$ cat src/rtl/alu_pkg.sv
// Opcode encoding, default widths, bubble constants and immediate extension shared by the ID/EX stage.
package alu_pkg;

   localparam int DW_DEF = 32;
   localparam int RW_DEF = 5;

   localparam logic [3:0] OP_ADD = 4'd0;
   localparam logic [3:0] OP_SUB = 4'd1;
   localparam logic [3:0] OP_AND = 4'd2;
   localparam logic [3:0] OP_OR  = 4'd3;
   localparam logic [3:0] OP_XOR = 4'd4;
   localparam logic [3:0] OP_LUI = 4'd5;
   localparam logic [3:0] OP_SLL = 4'd6;
   localparam logic [3:0] OP_SRL = 4'd7;
   localparam logic [3:0] OP_SRA = 4'd8;

   localparam logic [3:0]        OP_BUBBLE   = OP_ADD;
   localparam logic [DW_DEF-1:0] DATA_BUBBLE = '0;

   function automatic logic [DW_DEF-1:0] ext16(input logic [15:0] imm, input logic sext);
      return {{(DW_DEF-16){sext & imm[15]}}, imm};
   endfunction

   function automatic logic is_shift(input logic [3:0] op);
      return (op == OP_SLL) || (op == OP_SRL) || (op == OP_SRA);
   endfunction

   // Opcodes outside the ALU's set travel through but must never write back.
   function automatic logic is_alu_op(input logic [3:0] op);
      return op inside {OP_ADD, OP_SUB, OP_AND, OP_OR, OP_XOR, OP_LUI, OP_SLL, OP_SRL, OP_SRA};
   endfunction

endpackage

$ cat src/rtl/fwd_mux.sv
// Operand forwarding select: EX/MEM beats MEM/WB, index 0 always reads the register file.
module fwd_mux
   import alu_pkg::*;
#(
   parameter int DW = DW_DEF,
   parameter int RW = RW_DEF
) (
   input  logic [RW-1:0] idx,
   input  logic [DW-1:0] rf_val,
   input  logic          exm_reg_write,
   input  logic [RW-1:0] exm_rd,
   input  logic [DW-1:0] exm_data,
   input  logic          mwb_reg_write,
   input  logic [RW-1:0] mwb_rd,
   input  logic [DW-1:0] mwb_data,
   output logic [DW-1:0] val
);

   always_comb begin
      val = rf_val;
      if (exm_reg_write && (exm_rd == idx) && (idx != '0)) begin
         val = exm_data;
      end else if (mwb_reg_write && (mwb_rd == idx) && (idx != '0)) begin
         val = mwb_data;
      end
   end

endmodule

$ cat src/rtl/id_ex_stage.sv
// ID/EX pipeline register feeding the ALU. Define ID_EX_FWD_EN to enable operand
// forwarding and operand refresh while stalled; otherwise raw register-file values are used.
module id_ex_stage
   import alu_pkg::*;
#(
   parameter int DW = DW_DEF,
   parameter int RW = RW_DEF
) (
   input  logic          clk,
   input  logic          rst_n,
   input  logic          in_valid,
   input  logic [3:0]    in_opcode,
   input  logic [RW-1:0] in_rs_idx,
   input  logic [RW-1:0] in_rt_idx,
   input  logic [RW-1:0] in_rd_idx,
   input  logic [DW-1:0] in_rs_val,
   input  logic [DW-1:0] in_rt_val,
   input  logic [15:0]   in_imm,
   input  logic          in_imm_sext,
   input  logic          in_use_imm,
   input  logic [4:0]    in_shamt,
   input  logic          in_shift_var,
   input  logic          in_reg_write,
   input  logic          stall,
   input  logic          flush,
   input  logic          exm_reg_write,
   input  logic [RW-1:0] exm_rd,
   input  logic [DW-1:0] exm_data,
   input  logic          mwb_reg_write,
   input  logic [RW-1:0] mwb_rd,
   input  logic [DW-1:0] mwb_data,
   output logic          ex_valid,
   output logic [3:0]    alu_opcode,
   output logic [DW-1:0] alu_a,
   output logic [DW-1:0] alu_b,
   output logic [RW-1:0] ex_rd,
   output logic          ex_reg_write
);

   function automatic logic [DW-1:0] form_a(input logic [3:0] op, input logic [15:0] imm,
                                            input logic [DW-1:0] rs, input logic [DW-1:0] rt);
      if (op == OP_LUI) begin
         return {imm, {(DW-16){1'b0}}};
      end else if (is_shift(op)) begin
         return rt;
      end else begin
         return rs;
      end
   endfunction

   // Shift amounts are masked to 5 bits here because the ALU shifts by all of b.
   function automatic logic [DW-1:0] form_b(input logic [3:0] op, input logic [15:0] imm,
                                            input logic sext, input logic use_imm,
                                            input logic [4:0] shamt, input logic shift_var,
                                            input logic [DW-1:0] rs, input logic [DW-1:0] rt);
      if (op == OP_LUI) begin
         return DATA_BUBBLE;
      end else if (is_shift(op)) begin
         return {{(DW-5){1'b0}}, (shift_var ? rs[4:0] : shamt)};
      end else if (use_imm) begin
         return ext16(imm, sext);
      end else begin
         return rt;
      end
   endfunction

   logic          valid_q, valid_d;
   logic [3:0]    opcode_q, opcode_d;
   logic [DW-1:0] a_q, a_d;
   logic [DW-1:0] b_q, b_d;
   logic [RW-1:0] rd_q, rd_d;
   logic          reg_write_q, reg_write_d;
   logic [DW-1:0] fwd_rs, fwd_rt;
   logic          load_bubble;

`ifdef ID_EX_FWD_EN
   // Held copy of the instruction so operands can be re-forwarded while stalled.
   logic [RW-1:0] rs_idx_q, rs_idx_d;
   logic [RW-1:0] rt_idx_q, rt_idx_d;
   logic [DW-1:0] rs_val_q, rs_val_d;
   logic [DW-1:0] rt_val_q, rt_val_d;
   logic [15:0]   imm_q, imm_d;
   logic          imm_sext_q, imm_sext_d;
   logic          use_imm_q, use_imm_d;
   logic [4:0]    shamt_q, shamt_d;
   logic          shift_var_q, shift_var_d;
   logic [RW-1:0] sel_rs_idx, sel_rt_idx;
   logic [DW-1:0] sel_rs_val, sel_rt_val;

   assign sel_rs_idx = stall ? rs_idx_q : in_rs_idx;
   assign sel_rt_idx = stall ? rt_idx_q : in_rt_idx;
   assign sel_rs_val = stall ? rs_val_q : in_rs_val;
   assign sel_rt_val = stall ? rt_val_q : in_rt_val;

   fwd_mux #(.DW(DW), .RW(RW)) u_fwd_rs (
      .idx(sel_rs_idx), .rf_val(sel_rs_val),
      .exm_reg_write(exm_reg_write), .exm_rd(exm_rd), .exm_data(exm_data),
      .mwb_reg_write(mwb_reg_write), .mwb_rd(mwb_rd), .mwb_data(mwb_data),
      .val(fwd_rs)
   );

   fwd_mux #(.DW(DW), .RW(RW)) u_fwd_rt (
      .idx(sel_rt_idx), .rf_val(sel_rt_val),
      .exm_reg_write(exm_reg_write), .exm_rd(exm_rd), .exm_data(exm_data),
      .mwb_reg_write(mwb_reg_write), .mwb_rd(mwb_rd), .mwb_data(mwb_data),
      .val(fwd_rt)
   );
`else
   logic unused_fwd;

   assign fwd_rs     = in_rs_val;
   assign fwd_rt     = in_rt_val;
   assign unused_fwd = ^{exm_reg_write, exm_rd, exm_data, mwb_reg_write, mwb_rd, mwb_data,
                         in_rs_idx, in_rt_idx};
`endif

   assign load_bubble = flush || (!stall && !in_valid);

   always_comb begin
      valid_d     = valid_q;
      opcode_d    = opcode_q;
      a_d         = a_q;
      b_d         = b_q;
      rd_d        = rd_q;
      reg_write_d = reg_write_q;
`ifdef ID_EX_FWD_EN
      rs_idx_d    = rs_idx_q;
      rt_idx_d    = rt_idx_q;
      rs_val_d    = rs_val_q;
      rt_val_d    = rt_val_q;
      imm_d       = imm_q;
      imm_sext_d  = imm_sext_q;
      use_imm_d   = use_imm_q;
      shamt_d     = shamt_q;
      shift_var_d = shift_var_q;
`endif
      if (load_bubble) begin
         valid_d     = 1'b0;
         opcode_d    = OP_BUBBLE;
         a_d         = DATA_BUBBLE;
         b_d         = DATA_BUBBLE;
         rd_d        = '0;
         reg_write_d = 1'b0;
`ifdef ID_EX_FWD_EN
         rs_idx_d    = '0;
         rt_idx_d    = '0;
         rs_val_d    = DATA_BUBBLE;
         rt_val_d    = DATA_BUBBLE;
         imm_d       = '0;
         imm_sext_d  = 1'b0;
         use_imm_d   = 1'b0;
         shamt_d     = '0;
         shift_var_d = 1'b0;
`endif
      end else if (!stall) begin
         valid_d     = 1'b1;
         opcode_d    = in_opcode;
         a_d         = form_a(in_opcode, in_imm, fwd_rs, fwd_rt);
         b_d         = form_b(in_opcode, in_imm, in_imm_sext, in_use_imm, in_shamt,
                              in_shift_var, fwd_rs, fwd_rt);
         rd_d        = in_rd_idx;
         reg_write_d = in_reg_write && (in_rd_idx != '0) && is_alu_op(in_opcode);
`ifdef ID_EX_FWD_EN
         rs_idx_d    = in_rs_idx;
         rt_idx_d    = in_rt_idx;
         rs_val_d    = fwd_rs;
         rt_val_d    = fwd_rt;
         imm_d       = in_imm;
         imm_sext_d  = in_imm_sext;
         use_imm_d   = in_use_imm;
         shamt_d     = in_shamt;
         shift_var_d = in_shift_var;
`endif
      end
`ifdef ID_EX_FWD_EN
      else if (valid_q) begin
         rs_val_d = fwd_rs;
         rt_val_d = fwd_rt;
         a_d      = form_a(opcode_q, imm_q, fwd_rs, fwd_rt);
         b_d      = form_b(opcode_q, imm_q, imm_sext_q, use_imm_q, shamt_q, shift_var_q,
                           fwd_rs, fwd_rt);
      end
`endif
   end

   always_ff @(posedge clk or negedge rst_n) begin
      if (!rst_n) begin
         valid_q     <= 1'b0;
         opcode_q    <= OP_BUBBLE;
         a_q         <= DATA_BUBBLE;
         b_q         <= DATA_BUBBLE;
         rd_q        <= '0;
         reg_write_q <= 1'b0;
`ifdef ID_EX_FWD_EN
         rs_idx_q    <= '0;
         rt_idx_q    <= '0;
         rs_val_q    <= DATA_BUBBLE;
         rt_val_q    <= DATA_BUBBLE;
         imm_q       <= '0;
         imm_sext_q  <= 1'b0;
         use_imm_q   <= 1'b0;
         shamt_q     <= '0;
         shift_var_q <= 1'b0;
`endif
      end else begin
         valid_q     <= valid_d;
         opcode_q    <= opcode_d;
         a_q         <= a_d;
         b_q         <= b_d;
         rd_q        <= rd_d;
         reg_write_q <= reg_write_d;
`ifdef ID_EX_FWD_EN
         rs_idx_q    <= rs_idx_d;
         rt_idx_q    <= rt_idx_d;
         rs_val_q    <= rs_val_d;
         rt_val_q    <= rt_val_d;
         imm_q       <= imm_d;
         imm_sext_q  <= imm_sext_d;
         use_imm_q   <= use_imm_d;
         shamt_q     <= shamt_d;
         shift_var_q <= shift_var_d;
`endif
      end
   end

   assign ex_valid     = valid_q;
   assign alu_opcode   = opcode_q;
   assign alu_a        = a_q;
   assign alu_b        = b_q;
   assign ex_rd        = rd_q;
   assign ex_reg_write = reg_write_q;

endmodule

$ cat config.mk
export PLATFORM = ihp-sg13g2
export DESIGN_NAME = id_ex_stage
export DESIGN_NICKNAME = d
export VERILOG_FILES = /design/src/rtl/alu_pkg.sv /design/src/rtl/fwd_mux.sv /design/src/rtl/id_ex_stage.sv
export SDC_FILE = /design/constraint.sdc
export NUM_CORES = 1
export LEC_CHECK = 0
export ABC_AREA = 1
export BUFFER_PORTS_ARGS = -buffer_cell sg13g2_buf_2
export CORE_MARGIN = 35
export CORE_UTILIZATION = 50
export DETAILED_ROUTE_END_ITERATION = 10
export GPL_ROUTABILITY_DRIVEN = 0
export HOLD_SLACK_MARGIN = 0.05
export PLACE_DENSITY = 0.85
export SETUP_SLACK_MARGIN = 0.4
export SKIP_LAST_GASP = 1
export SLEW_MARGIN = 15
export SYNTH_ARGS = -nofsm -noshare
export SYNTH_HDL_FRONTEND = slang
export SYNTH_SLANG_ARGS = --single-unit
$ cat constraint.sdc
create_clock -name clk -period 1.5 [get_ports clk]
set_clock_uncertainty 0.15 [all_clocks]
set_input_delay 0.3 -clock clk [delete_from_list [all_inputs] [get_ports clk]]
set_output_delay 0.3 -clock clk [all_outputs]
set_load 0.005 [all_outputs]
* Word level (Yosys, flattened, before mapping)
Index checks and enable logic that the tools add are counted.
Storage, ports and cells: bits in registers 75, input port bits 189, output and inout port bits 75, word-level logic and storage cells 45
Operators by class: eq/ne operators 9, mux-type cells 18, bitwise gates (word level) 1, reduce and logical (&&, ||, !) cells 11
Operators with widths (count):
- 32-bit two-way mux | 9
- 4-bit by 3-bit equality test with 1-bit output, second input constant | 4
- 5-bit two-way mux | 3
- 9-bit nonzero test | 1
- 4-bit by 2-bit equality test with 1-bit output, second input constant | 2
- 4-bit two-way mux | 2
- 5-bit nonzero test | 1
- 4-bit by 1-bit equality test with 1-bit output, second input constant | 1
- 4-bit equality test, second input constant | 1
- 4-bit zero test | 1
- 1-bit two-way mux | 4
- 1-bit logical AND | 3
- 1-bit logical OR | 3
- 1-bit zero test | 2
- 2-bit by 1-bit != test with 1-bit output, second input constant | 1
- 1-bit bitwise AND | 1

* Longest topological paths before layout
Gate-level depths: netlist of run 1.
word-level depth 7, depth in mapped cells 10, depth with buffers taken out 8

* Worst setup path after synthesis of run 1
Ideal clock, no wire load.
path type input-to-reg, from input port in_opcode[3], to register b_q[1] (netlist: alu_b[1]), arrival 0.900 ns, data required time 1.233 ns, slack 0.332 ns, stages on the path 10, buffers on the path 3, cell sequence inv_4 -> nor2_1 -> nand2_1 -> buf_8 -> nand2_2 -> buf_8 -> buf_8 -> o21ai_1 -> nand2_1 -> nand2_1
On the way: cells in the longest elaborated chain, start to end 7, elaborated cells between the ends (all ways) 10
Ends and longest elaborated chain:
- start, declared | line id_ex_stage.sv:12 | input logic [3:0] in_opcode,
- 4-bit by 3-bit equality test with 1-bit output | line alu_pkg.sv:25 | return (op == OP_SLL) || (op == OP_SRL) || (op == OP_SRA);
- 1-bit logical OR (2 in a row) | line alu_pkg.sv:25
- 32-bit two-way mux | line id_ex_stage.sv:58 | end else if (is_shift(op)) begin
- 32-bit two-way mux (*) | line id_ex_stage.sv:56 | if (op == OP_LUI) begin
- 32-bit two-way mux (*) | line id_ex_stage.sv:155 | end else if (!stall) begin
- 32-bit two-way mux (*) | line id_ex_stage.sv:137 | if (load_bubble) begin
- end signal, assigned | line id_ex_stage.sv:191 | b_q <= DATA_BUBBLE;
- end signal, assigned | line id_ex_stage.sv:209 | b_q <= b_d;
- end, declared | line id_ex_stage.sv:70 | logic [DW-1:0] b_q, b_d;
Every way passes the cells marked *; elsewhere a longest branch is shown, timed or not. The select of a mux whose other input is x is not followed. A chain may end at the register's enable or synchronous reset.

* Worst setup path after layout of run 1
from register b_q[22] (netlist: alu_b[22]), to output port alu_b[22]
RTL lines:
- end, declared | line id_ex_stage.sv:35 | output logic [DW-1:0] alu_b,
No word-level cell between the ends.

==> metrics, run 1 <==
DRT antenna net count=0; tap cell count=0; Clock Latency Late Sink=0.33 ns; WL final=24240 um; Sum Neg Setup Slack=0 ns; outcome=finished, violations left; Max-slew headroom=0.9072; Power per Cell Area=472.5 nW/um2; CP Max Fanout=2; post-route minimum period=1.080 ns; slowest stage delay, CP=0.20 ns; TritonCTS clock tree=done; cell taking the most area after synthesis=dfrbpq_1; Leak=304.5 nW; Max rail drop VDD=0.009429 V; Worst Path Buf+Inv=1; Die Y=193.1 um; share of cells above drive strength 1=0.3258; Chip Width=193.1 um; Die ar.=37280 um2; worst hold endpoint=alu_b[7]; max cap viols=0; Root Buffer=buf_4; Reg clk slew, reported paths=0.03 ns; initial core utilization=0.5260; first-pass GRT wire length=33820 um; unrepaired setup endpoints after global routing=yes; vias per inst=5.534; pin count of the biggest net entering global routing=17; CP max stage cell=dfrbpq_1; Area Overhead vs Synth=41.69%; crit-path cells=buf_2; Yosys top cell area share=0.4851; Synth area leaders=dfrbpq_1, nand2_1, o21ai_1, nor2_1, a21oi_1; R2R Path Start=alu_b[22]; post-synthesis cell count=554; Max Slew Vio Count=0; Setup violations, final=0; post-synthesis sequential area ratio=0.4851; Hold Crit Class=primary input to register; CTS buffer count=17; count of cell types in the netlist=22; num ports=264; Wirelength per Cell=28.82 um; post-detail-place hpwl=19620 um; post-layout util=0.7452; synthesized area=7573 um2; deepest level of the CTS H-tree=4; reg2reg end=alu_b[22]; reg2reg path depth=3; DRT iter0 DRCs=268; Port Buf Inserts=177; crit start category=register; number of synthesized register bits=75; Achievable Freq=0.9262 GHz; placed cell areas=9529 um2; Critical Path RT=1.05 ns; hold depth=3; CP endpoint kind=primary output; Mean Syn Cell Area=13.67 um2; DRC Markers=0; minimum setup slack among reg-to-reg paths=0.82 ns; violations in the final reports=max-fanout violations; vias in the first global route=4592; Rows=31; Initial DRT Pass Iterations=4; Arr. time, crit path=0.63 ns; Tot GR Track Use=0.08251; Least-Margin Pin Slew=0.2326 ns; post-route clock period utilization=0.7198; syn_nets=743; fin nets=1027; via count=4654; CTS max path bufs=2; post-route cell area=10730 um2; Worst Hold Launch=in_rt_val[7]; critical path launch point=alu_b[22]; endpoints failing hold=0; max-fanout violation count=1; synth warn=1; Sink Count=75; CP top delay family=flip-flops; initial antenna violation count=0; crit path kind=register to primary output; GRT overflow=0; Core Region=14400 um2; ant diodes=0
flip-flops by register name, indices dropped and copies added (netlist names):
signal / cells
ex_reg_write: 1
ex_valid: 1
alu_opcode: 4
alu_b: 32
ex_rd: 5
alu_a: 32
logic make-up (layout without fill, tap and decap cells):
kind of cell / after synthesis / count (layout) / synth area share
buf+inv: 106 / 393 / 0.1054
compound gates: 113 / 113 / 0.1366
simple gates: 260 / 260 / 0.2729
flops: 75 / 75 / 0.4851
through the flow:
step	total power, mW	instances	setup slack [ns]	hold WS [ns]
floorplan	3.239	554	0.3533	0.1240
global placement	3.584	768	0.1300	0.1280
detailed placement	3.610	768	0.1061	0.1297
CTS	5.006	811	0.4085	0.05086
global route	5.240	841	0.3845	0.04118
finish	5.070	841	0.4203	0.05876
cell usage in the layout, fill, tap and decap left out:
master / Yosys / layout
buf_2: 11 / 182
buf_8: 5 / 33
nand2_2: 4 / 6
buf_4: 4 / 4
a21oi_1: 48 / 48
nand3b_1: 11 / 11
dlygate4sd3_1: 0 / 23
nor2_2: 4 / 15
buf_1: 16 / 76
inv_8: 1 / 2
a21oi_2: 1 / 1
nand2b_1: 11 / 11
a21o_1: 1 / 1
nor2_1: 65 / 54
o21ai_1: 63 / 63
dfrbpq_2: 0 / 28
nand3_1: 35 / 35
inv_4: 2 / 1
nand2_1: 126 / 124
inv_1: 66 / 70
nor3_1: 1 / 1
inv_2: 1 / 2
dfrbpq_1: 75 / 47
nor2b_1: 3 / 3
how the worst max path moves through the flow:
stage | endpoint | depth (start not counted) | slack, ns
6_report | alu_b[22] | 1 | 0.42
5_1_grt | alu_b[26] | 1 | 0.38
4_1_cts | alu_b[25] | 1 | 0.41
3_5_place_dp | alu_a[4] | 8 | 0.11
3_3_place_gp | alu_b[13] | 8 | 0.13
2_1_floorplan | alu_b[21] | 9 | 0.35
synth_stat cells, drive strengths merged:
master	number
buf	36
nor3	1
nor2	69
dfrbpq	75
a21oi	49
nand3	35
nand3b	11
inv	70
nor2b	3
a21o	1
nand2b	11
o21ai	63
nand2	130
timing repair:
item                                   4_1_cts  5_1_grt
setup endpoints to repair                    0       60
resized for setup                            0       40
hold buffers                                21        2
setup buffers                                0       28
endpoints found under the hold margin       21        2
per-layer routing:
| metal | vias to the layer above | track usage | routed length (um) |
|---|---|---|---|
| Metal1 | 2374 | - | - |
| Metal2 | 2107 | 0.2083 | 13030 |
| Metal5 | - | 0 | 0 |
| Metal4 | 0 | 0.003302 | 1005 |
| Metal3 | 173 | 0.1272 | 10200 |
where the power goes:
group,total (mW),switching [mW],internal (mW)
sequential,2.96,0.0540,2.91
clock,1.37,0.556,0.814
combinational,0.737,0.362,0.375
layout make-up:
cell class              instances  area (um2)
flip-flops and latches         75        3725
fillers                       699        3669
multi-input cells             373        3148
repair buffers                301        3023
inverters                      70       415.5
clock buffers                  17       391.9
clock inverters                 5       27.22
(Power assumes the default switching activity.)
==> run 2: changes to the inputs <==
CORE_UTILIZATION = 42   (was 50)
PLACE_DENSITY = 0.75   (was 0.85)
clock period = 0.9 ns   (was 1.5 ns; I/O delays follow)
==> run 2 against run 1 <==
  * The flow finishes with violations (negative hold slack, max-fanout violations, negative setup slack)
  * Core utilization about the same
  * Highest routed layer is now Metal5
  * Sequential power up 67%
  * Flip-flop and latch count unchanged
==> metrics, run 2 (same netlist as run 1, synthesis figures left out) <==
outcome=finished, violations left; violations in the final reports=negative hold slack, max-fanout violations, negative setup slack; WL final=26310 um; Sum Neg Setup Slack=-2.382 ns; deepest level of the CTS H-tree=4; CP max stage cell=dfrbpq_1; Least-Margin Pin Slew=0.1946 ns; slowest stage delay, CP=0.19 ns; vias in the first global route=4912; post-detail-place hpwl=19990 um; Chip Width=204.3 um; endpoints failing hold=64; initial core utilization=0.4400; Post-Place Worst Slack=-0.3556 ns; vias per inst=5.373; placed cell areas=10050 um2; Rows=34; pin count of the biggest net entering global routing=17; Root Buffer=buf_4; share of cells above drive strength 1=0.4188; Hold Crit Class=primary input to register; max cap viols=0; CTS max path bufs=2; commonest non-fill, non-tap cells in the layout=buf_2, buf_1, nand2_1; CP Max Fanout=2; initial antenna violation count=0; crit start category=register; tap cell count=0; Die ar.=41730 um2; Critical Path RT=0.57 ns; post-route clock period utilization=1.053; Clock Latency Late Sink=0.33 ns; Top Layer Used=Metal5; Die Y=204.3 um; first-pass GRT wire length=36210 um; Port Buf Inserts=177; WHS=-0.1188 ns; Setup violations, final=77; post-layout util=0.7456; Area Overhead vs Synth=69.45%; post-route minimum period=0.9474 ns; design internal power=7.196 mW; num ports=264; Final WS setup=-0.04740 ns; Core Region=17210 um2; Wirelength per Cell=28.69 um; Sink Count=75; Reg clk slew, reported paths=0.03 ns; Achievable Freq=1.056 GHz; CTS buffer count=17; ant diodes=0; unrepaired setup endpoints after global routing=yes; WL Metal4=851 um; Leak=412.7 nW; max-fanout violation count=1; commonest non-fill, non-tap cell in the layout=buf_2; wl on Metal2=14060 um; Seq pwr share=0.550; CP top delay family=flip-flops; CP endpoint kind=primary output; fin nets=1103; crit path kind=register to primary output; DRC Markers=0; Switch Pwr=1.757 mW; Initial DRT Pass Iterations=5; DRT antenna net count=0; GRT overflow=0; Power per Cell Area=697.7 nW/um2; crit-path cells=buf_2; switch share=0.1962; via count=4927; DRT iter0 DRCs=258; Max Slew Vio Count=0; Arr. time, crit path=0.62 ns; post-route cell area=12830 um2; Worst Path Buf+Inv=1; Metal3 wire len=11390 um; Max-slew headroom=0.9224; Tot GR Track Use=0.07779; combinational power share=0.194; Clock Power Share=0.255; TritonCTS clock tree=done; Max rail drop VDD=0.009909 V
## run 2: cell count changes in the layout (fill, tap and decap cells not counted), sizes merged
cell,change
buf,+99
dlygate4sd3,-23
## run 2: power by group through the flow
stage	registers (mW)	clock network (mW)	logic [mW]
4_1_cts	4.90	2.32	1.53
3_5_place_dp	4.95	0	1.18
2_1_floorplan	4.94	0	0.484
5_1_grt	4.94	2.43	1.87
3_3_place_gp	4.94	0	1.16
6_report	4.93	2.29	1.74
## run 2: metrics by stage
| step | cells | power, mW | hold slack [ns] |
|---|---|---|---|
| final | 917 | 8.953 | -0.1188 |
| after global routing | 917 | 9.248 | -0.1463 |
| after CTS | 890 | 8.753 | -0.1360 |
| after detailed placement | 791 | 6.130 | 0.1286 |
| after global placement | 791 | 6.100 | 0.1264 |
| after floorplan | 554 | 5.424 | 0.1239 |
## run 2: repair_timing
item                                   4_1_cts  5_1_grt
pin swaps                                   37       49
gates resized for setup                    122       79
setup endpoints to repair                  154      150
setup buffers                               77       27
endpoints found under the hold margin       87       75
## run 2: cell type report
type,count,area (um2)
inverters,70,460.9
multi-input cells,373,3373
clock inverters,5,27.22
flip-flops and latches,75,3716
clock buffers,17,391.9
fillers,743,4378
repair buffers,377,4864
## run 2: final timing paths
| path | from | end | slack, ns | depth (start not counted) |
|---|---|---|---|---|
| min in group asynchronous | rst_n | alu_b[13] | 0 | 2 |
| hold reg to reg | alu_b[18] | alu_b[18] | 0.15 | 2 |
| setup / recovery | ex_valid | ex_valid | -0.05 | 1 |
| setup reg to reg | alu_a[23] | alu_a[23] | 0.18 | 4 |
| hold / removal | in_rd_idx[1] | ex_rd[1] | -0.12 | 3 |
| max in group asynchronous | rst_n | alu_a[20] | 0.42 | 3 |
## run 2: per-layer routing
layer | GRT usage | vias to the layer above
Metal1 | - | 2530
Metal2 | 0.1926 | 2253
Metal3 | 0.1246 | 142
Metal4 | 0.0009300 | 2
Metal5 | 0 | -
## run 2: worst register-to-register path: cells and delay by family (launching register included)
kind | cells | stage delay [ns]
AOI/OAI and AO/OA | 1 | 0.08
buffers and inverters | 2 | 0.14
DFF | 1 | 0.19
and+or+nand+nor | 1 | 0.05
